$ cat config.mk
export PLATFORM = ihp-sg13g2
export DESIGN_NAME = mem_arbiter
export DESIGN_NICKNAME = d
export VERILOG_FILES = /design/src/rtl/cpu_types_pkg.sv /design/src/rtl/mem_arbiter.sv
export SDC_FILE = /design/constraint.sdc
export NUM_CORES = 1
export LEC_CHECK = 0
export BUFFER_PORTS_ARGS = -buffer_cell sg13g2_buf_2
export CAP_MARGIN = 20
export CORE_UTILIZATION = 45
export CTS_CLUSTER_SIZE = 5
export DETAILED_ROUTE_END_ITERATION = 6
export GPL_TIMING_DRIVEN = 0
export PLACE_DENSITY = 0.85
export SLEW_MARGIN = 30
export SYNTH_ARGS = -nofsm -noshare
export SYNTH_HDL_FRONTEND = slang
export SYNTH_SLANG_ARGS = --single-unit
$ cat constraint.sdc
create_clock -name CLK -period 1.8 [get_ports CLK]
set_input_delay 0.09 -clock CLK [delete_from_list [all_inputs] [get_ports CLK]]
set_output_delay 0.09 -clock CLK [all_outputs]
set_load 0.02 [all_outputs]
$ cat src/rtl/cpu_types_pkg.sv
// Shared CPU datapath types: machine word, RAM handshake status, and the
// memory arbiter's state encoding.
package cpu_types_pkg;

    typedef logic [31:0] word_t;

    typedef enum logic [1:0] {
        FREE,
        BUSY,
        ACCESS,
        ERROR
    } ramstate_t;

    typedef enum logic [2:0] {
        IDLE,
        DACC,
        IACC,
        DRSP,
        IRSP
    } arb_state_t;

endpackage

$ cat src/rtl/mem_arbiter.sv
// Serialises instruction fetches and data accesses onto one single-ported RAM.
// Data has priority; each access returns a one-cycle hit with registered load data.
module mem_arbiter
    import cpu_types_pkg::*;
#(
    parameter int WORD_W  = 32,
    parameter int TIMEOUT = 1023,
    parameter int CNT_W   = 10
) (
    input  logic              CLK,
    input  logic              nRST,
    input  logic              imemREN,
    input  logic [WORD_W-1:0] imemaddr,
    input  logic              dmemREN,
    input  logic              dmemWEN,
    input  logic [WORD_W-1:0] dmemaddr,
    input  logic [WORD_W-1:0] dmemstore,
    output logic              ihit,
    output logic [WORD_W-1:0] imemload,
    output logic              dhit,
    output logic [WORD_W-1:0] dmemload,
    output logic              ramREN,
    output logic              ramWEN,
    output logic [WORD_W-1:0] ramaddr,
    output logic [WORD_W-1:0] ramstore,
    input  logic [WORD_W-1:0] ramload,
    input  ramstate_t         ramstate,
    output logic              memerr
);

    arb_state_t        r_state, w_next;
    logic [CNT_W-1:0]  r_cnt, w_cnt_next;
    logic              r_wr, w_wr_next;
    logic              w_latch_d, w_latch_i, w_capture, w_set_err;
    logic [WORD_W-1:0] r_addr, r_store, r_iload, r_dload;
    logic              r_ren, r_wen, r_ihit, r_dhit, r_memerr;

    always_comb begin
        w_next     = r_state;
        w_cnt_next = r_cnt;
        w_wr_next  = r_wr;
        w_latch_d  = 1'b0;
        w_latch_i  = 1'b0;
        w_capture  = 1'b0;
        w_set_err  = 1'b0;
        case (r_state)
            IDLE: begin
                // REN+WEN together resolves to a write
                if (dmemREN || dmemWEN) begin
                    w_latch_d = 1'b1;
                    w_wr_next = dmemWEN;
                    w_next    = DACC;
                end else if (imemREN) begin
                    w_latch_i = 1'b1;
                    w_next    = IACC;
                end
            end
            DACC, IACC: begin
                w_cnt_next = '0;
                if (ramstate == ACCESS) begin
                    w_capture = 1'b1;
                    if (r_state == DACC) w_next = DRSP;
                    else                 w_next = IRSP;
                end else if (ramstate == ERROR) begin
                    w_set_err = 1'b1;
                    w_next    = IDLE;
                end else if (r_cnt == CNT_W'(TIMEOUT - 1)) begin
                    w_set_err = 1'b1;
                    w_next    = IDLE;
                end else begin
                    w_cnt_next = r_cnt + CNT_W'(1);
                end
            end
            DRSP, IRSP: w_next = IDLE;
            default:    w_next = IDLE;
        endcase
    end

    always_ff @(posedge CLK or negedge nRST) begin
        if (!nRST) begin
            r_state  <= IDLE;
            r_cnt    <= '0;
            r_wr     <= 1'b0;
            r_addr   <= '0;
            r_store  <= '0;
            r_iload  <= '0;
            r_dload  <= '0;
            r_ren    <= 1'b0;
            r_wen    <= 1'b0;
            r_ihit   <= 1'b0;
            r_dhit   <= 1'b0;
            r_memerr <= 1'b0;
        end else begin
            r_state  <= w_next;
            r_cnt    <= w_cnt_next;
            r_wr     <= w_wr_next;
            // Enables and hits are decoded from the next state so they line up with it
            r_ren    <= (w_next == IACC) || ((w_next == DACC) && !w_wr_next);
            r_wen    <= (w_next == DACC) && w_wr_next;
            r_ihit   <= (w_next == IRSP);
            r_dhit   <= (w_next == DRSP);
            r_memerr <= r_memerr | w_set_err;
            if (w_latch_d) begin
                r_addr  <= dmemaddr;
                r_store <= dmemstore;
            end else if (w_latch_i) begin
                r_addr <= imemaddr;
            end
            if (w_capture) begin
                if (r_state == IACC)  r_iload <= ramload;
                else if (!r_wr)       r_dload <= ramload;
            end
        end
    end

    assign ihit     = r_ihit;
    assign dhit     = r_dhit;
    assign imemload = r_iload;
    assign dmemload = r_dload;
    assign ramREN   = r_ren;
    assign ramWEN   = r_wen;
    assign ramaddr  = r_addr;
    assign ramstore = r_store;
    assign memerr   = r_memerr;

endmodule

==> results of run 1 <==
path summary, 6_finish.rpt:
kind	to	cells past startpoint
setup / recovery	ramaddr[19]$_DFFE_PN0P_	9
hold / removal	ramaddr[30]$_DFFE_PN0P_	3
setup reg to reg	ramaddr[19]$_DFFE_PN0P_	9
hold reg to reg	memerr$_DFF_PN0_	1
max in group asynchronous	ramstore[12]$_DFFE_PN0P_	5
min in group asynchronous	ramstore[2]$_DFFE_PN0P_	2
tightest hold or removal path: stages:
cell and delay (ps):
buf_2 50, mux2_1 90, mux2_1 90
routing by layer:
layer | up-vias | GRT usage [%] | part of all wire, %
Metal4 | 4 | 0.621 | 5.2
Metal5 | - | 0 | 0.044
Metal3 | 229 | 15.1 | 38
Metal2 | 2700 | 31.9 | 57
Metal1 | 2760 | - | -
sequential cells by signal, summed over array words and instances (netlist names), 2 cells and up:
register / count
imemload: 32
r_cnt: 10
ramstore: 32
ramaddr: 32
r_state: 2
dmemload: 32
cell usage in the layout, fill, tap and decap left out, drive strengths merged:
master,count
mux2,99
buf,390
nor3,37
nand2b,4
nor4,6
and3,1
nor2b,4
a22oi,1
nand2,8
inv,22
or4,2
nor2,100
a221oi,1
nand3,6
and2,1
dfrbpq,146
nand4,2
a21o,14
or2,2
o21ai,4
dlygate4sd3,131
xor2,1
a21oi,3
nand3b,1
synth_stat cells:
master,n
nand3b_1,1
dfrbpq_1,146
nand2b_1,4
o21ai_1,4
a21oi_1,3
buf_1,11
nand2_2,1
nor2b_1,3
a22oi_1,1
a221oi_1,1
mux2_1,99
nor3_1,35
nor2_2,2
nor2_1,98
buf_4,3
or2_1,2
nor3_2,2
or4_1,2
and3_1,1
nor4_1,6
a21o_1,14
and2_1,1
nor2b_2,1
buf_2,12
nand3_1,6
nand2_1,7
xor2_1,1
inv_1,8
nand4_1,2
buf_8,1
power by group:
group	internal, µW	total [µW]	switching (µW)
logic	2400	4700	2300
clock network	2660	3830	1170
registers	6420	6960	544
cell type report:
type / instances / area (µm²)
Timing Repair Buffer: 445 / 4910
Buffer: 27 / 256
Multi-Input combinational cell: 297 / 3530
Clock inverter: 14 / 76.2
Clock buffer: 49 / 1500
Fill cell: 877 / 6050
Inverter: 8 / 43.5
Sequential cell: 146 / 7150
cell families (layout without fill, tap and decap cells):
logic type | after synthesis | count (layout) | share of synthesized area (%)
AO/OA/AOI/OAI | 23 | 23 | 2.43
AND/OR/NAND/NOR | 174 | 174 | 13.2
XOR/XNOR | 1 | 1 | 0.132
buffers and inverters | 35 | 543 | 2.73
flip-flops | 146 | 146 | 65.2
multiplexers | 99 | 99 | 16.4
per-stage QoR:
step / util, % / setup slack, ps / instances
2_1_floorplan: - / 722 / 478
3_3_place_gp: 56.9 / -294 / 744
3_5_place_dp: 58.3 / 356 / 790
4_1_cts: 74.2 / 87.1 / 984
5_1_grt: 74.3 / 4.90 / 986
6_report: 74.3 / 99.5 / 986
timing repair:
item	CTS	global route
resized for setup	0	4
hold endpoints to repair	131	0
setup buffers	0	2
setup endpoints to repair	0	24
hold buffers	131	0
==> results.toml, run 1 <==
[die]
rows = 40
die_x_um = 191
die_height_um = 191
boundaryPins = 268
num_tap_cells = 0
core_mm2 = 0.0235
start_util_pct = 46.7
die_area_mm2 = 0.0365

[sta]
max_slew_margin_pct = 89.0
finalSetupViolCount = 0
fmax_mhz = 588
whs_ps = 26.5
finalCriticalPeriod_ps = 1700
final.setup.tns_ps = 0
rsz0062_at_grt = "false"
maxSlewViolCount = 0
hold_viol = 0
drv_fanout = 1
tightest_slew_ps = 276
fin_crit_sh_pct = 94.5
clock_skew_ps = 16.2

[power]
cellPowerDensity_mw_per_mm2 = 887
leakage_uw = 0.576
ir_worst_vdd_uv = 16000
total_power_uw = 15500

[clock_tree]
cts_buffer_depth = 3
clock_latency_ps = 380
cts_max_level = 5
cts.reportedPaths.clkPinSlew_ps = 30
clock_sinks = 146
cts-root-buf = "buf_8"
cts_tree = "built"
cts_buffers = 49

[critical_path]
critPathCaptureType = "flip-flop"
worstSetupPathType = "flip-flop to flip-flop"
critPathSlowestCell = "dlygate4sd3_1"
cp-start-kind = "flip-flop"
cp_max_fo = 8
critPathBufInv = 4
reg2reg_slack_ps = 100
cp_cell_sequence = "nor3_2 > nand3_1 > buf_2 > nand2_2 > buf_2 > buf_2 > nor2_1 > nor3_1 > dlygate4sd3_1"
cp_data_required_time_ps = 2040
crit_top_cell = "buf_2"
setup.worst_path.start = "ihit$_DFF_PN0_"
worstPathArrival_ps = 1940
max_stage_delay_ps = 420
cpLargestDelayFamily = "buffers and inverters"
r2r-start = "ihit$_DFF_PN0_"

[route]
first_iter_violations = 420
firstDrtPassIters = 4
ant_nets = 0
wl_metal3_um = 11900
wl_per_cell_um = 32.0
vias_per_cell = 5.77
post-route-drc-count = 0
route.metal4.wl_um = 1660
metal2Wirelength_um = 18100
wirelength_um = 31600
vias = 5693

[layout]
syn_to_final_growth_pct = 59.1
nets = 1109
drive_gt1_share_pct = 34.6
n_antenna_cell = 0
post-route-cell-area_mm2 = 0.0175

[job]
maxCapViolCount = 0

[placement]
postPlaceCellArea_mm2 = 0.0137
place_hpwl_um = 20400
place.port_buffers = 266
gp_congestion = 0.588

[yosys]
yosys.area.top_type_share_pct = 65.2
yosysTopAreaCell = "dfrbpq_1"
yosysUniqueCellTypes = 30
syn_area_mm2 = 0.0110
yosys_warnings = 1
synth.area.top_cells = "dfrbpq_1 (65%), mux2_1 (16%), nor2_1 (6.5%), nor3_1 (2.9%), a21o_1 (1.6%)"
synthCells = 478
ys_ff_latch = 146
yosysSeqAreaShare_pct = 65.2
avgSynthCellArea_um2 = 23.0
postSynthNetCount = 613

[hold_path]
hold_class = "primary input to flip-flop"
hp-start = "imemaddr[30]"

[global_routing]
grt_max_degree = 17
grt_pass1_wl_um = 45900
overflow = 0
grt_pass1_vias = 5803
antenna_found_initial = 0
grt_use_total_pct = 11.4

[status]
violations = "fanout limit"
status = "finished with violations"
Note: power is estimated with default switching activity, not from simulation.
==> inputs of run 2 (changes only) <==
SETUP_SLACK_MARGIN = 0.15   (was not set)
SLEW_MARGIN = 10   (was 30)
==> run 2 against run 1 <==
Against the previous run:
- the flow finishes with violations (hold timing, fanout limit)
- setup slack gained 170 ps
- core utilization shrank 0.070 points
- power shrank 2.5%
- combinational power shrank 8.3%
- wire length grew 1.5%
- cell area is essentially flat
- clock skew shrank 1.2 ps
- critical path depth shrank 1
- final cell count shrank 0.10%
- via count grew 2.3%
- sequential power is essentially flat
- highest routed layer unchanged
==> results.toml, run 2 (synthesis gave the netlist of run 1 again) <==
[placement]
place_hpwl_um = 20400
gp_congestion = 0.588
postPlaceCellArea_mm2 = 0.0137
place_ws_ps = 356
dpl.cell_count = 790
place.port_buffers = 266

[sta]
rsz0062_at_grt = "false"
whs_ps = -32.7
setup_slack_ps = 271
fin_crit_sh_pct = 84.9
tightest_slew_ps = 285
maxSlewViolCount = 0
clock_skew_ps = 15.0
max_slew_margin_pct = 88.6
drv_fanout = 1
finalSetupViolCount = 0
hold_viol = 1
finalCriticalPeriod_ps = 1530
fmax_mhz = 654

[die]
start_util_pct = 46.7
rows = 40
die_area_mm2 = 0.0365
die_x_um = 191
boundaryPins = 268
core_mm2 = 0.0235
die_height_um = 191
num_tap_cells = 0

[power]
ir_worst_vdd_uv = 17300
cellPowerDensity_mw_per_mm2 = 866
leakage_uw = 0.577

[critical_path]
worstSetupPathType = "flip-flop to flip-flop"
critPathCaptureType = "flip-flop"
cp_max_fo = 8
r2r-start = "ihit$_DFF_PN0_"
cp-start-kind = "flip-flop"
reg2reg_slack_ps = 270
cp_data_required_time_ps = 2040
r2r_cells = 8
worstPathArrival_ps = 1770
reg2reg_to = "ramaddr[22]$_DFFE_PN0P_"

[clock_tree]
cts_tree = "built"
clock_latency_ps = 380
cts_buffer_depth = 3
cts_max_level = 5
clock_sinks = 146
cts.reportedPaths.clkPinSlew_ps = 30
cts-root-buf = "buf_8"
cts_buffers = 49

[route]
vias_per_cell = 5.91
post-route-drc-count = 0
first_iter_violations = 461
wl_per_cell_um = 32.6
wirelength_um = 32100
vias = 5823
ant_nets = 0
firstDrtPassIters = 5

[layout]
final_cell_mix = "buf_2 (279), dfrbpq_1 (146), dlygate4sd3_1 (130)"
post-route-cell-area_mm2 = 0.0174
fill_cells = 866
drive_gt1_share_pct = 34.4
mostFrequentLayoutCell = "buf_2"
n_antenna_cell = 0
syn_to_final_growth_pct = 59.0
nets = 1108
fin_cells = 985

[hold_path]
hold_class = "primary input to flip-flop"
hp-start = "dmemaddr[11]"
whs_endpoint = "ramaddr[11]$_DFFE_PN0P_"
hold_path_depth = 3

[global_routing]
grt_pass1_wl_um = 46400
grt_use_total_pct = 11.6
grt_pass1_vias = 5799
overflow = 0
grt_max_degree = 17
antenna_found_initial = 0

[status]
violations = "hold timing, fanout limit"
status = "finished with violations"

[job]
maxCapViolCount = 0
## run 2: changes by cell type in the layout (fill, tap and decap cells not counted), sizes merged
cell,previous run,this run
dlygate4sd3,131,130
## run 2: how the worst max path moves through the flow
stage / start / endpoint / slack [ps] / depth (start not counted)
2_1_floorplan: ihit$_DFF_PN0_ / ramstore[0]$_DFFE_PN0P_ / 720 / 5
3_3_place_gp: nRST / ramaddr[13]$_DFFE_PN0P_ / -290 / 1
3_5_place_dp: ramstate[1] / imemload[4]$_DFFE_PN0P_ / 360 / 8
4_1_cts: r_state[0]$_DFF_PN0_ / ramaddr[11]$_DFFE_PN0P_ / 250 / 8
5_1_grt: ihit$_DFF_PN0_ / ramaddr[12]$_DFFE_PN0P_ / 170 / 8
6_report: ihit$_DFF_PN0_ / ramaddr[22]$_DFFE_PN0P_ / 270 / 8
## run 2: final cells by class
| type | count | area, µm² | area share [%] |
|---|---|---|---|
| sequential | 146 | 7150 | 41.0 |
| timing repair buffer | 444 | 4890 | 28.0 |
| multi-input combinational | 297 | 3520 | 20.2 |
| clock buffer | 49 | 1500 | 8.62 |
| buffer | 27 | 263 | 1.51 |
| clock inverter | 14 | 76.2 | 0.437 |
| inverter | 8 | 43.5 | 0.250 |
## run 2: metal layers
| metal | global-route usage (%) | vias to the layer above | wire, µm |
|---|---|---|---|
| Metal1 | - | 2765 | - |
| Metal2 | 32.0 | 2801 | 17800 |
| Metal3 | 15.1 | 252 | 11900 |
| Metal4 | 1.35 | 5 | 2260 |
| Metal5 | 0 | - | 15 |
## run 2: stage by stage
| step | utilization (%) | total power [µW] | setup TNS, ps |
|---|---|---|---|
| finish | 74.2 | 15100 | 0 |
| global route | 74.2 | 15700 | 0 |
| CTS | 74.2 | 15000 | 0 |
| detailed placement | 58.3 | 10800 | 0 |
| global placement | 56.9 | 10700 | -36070 |
| floorplan | - | 9060 | 0 |
## run 2: power by group
part	internal, µW	total (µW)	switching [µW]
Clock	2660	3830	1180
Sequential	6420	6960	540
Combinational	2060	4310	2250
## run 2: critical path, cell delays in order, from the launching register on
cell and delay, ps:
dfrbpq_1 220, nor3_2 180, nand3_1 120, buf_4 120, buf_1 100, buf_1 140, nor2_1 100, nor3_1 60
dlygate4sd3_1 370
## run 2: timing repair
item | in CTS | in global routing
setup buffers | 0 | 2
endpoints found under the hold margin | 131 | 0
hold buffers | 131 | 0
endpoints found under the setup margin | 0 | 4
resized for setup | 0 | 3
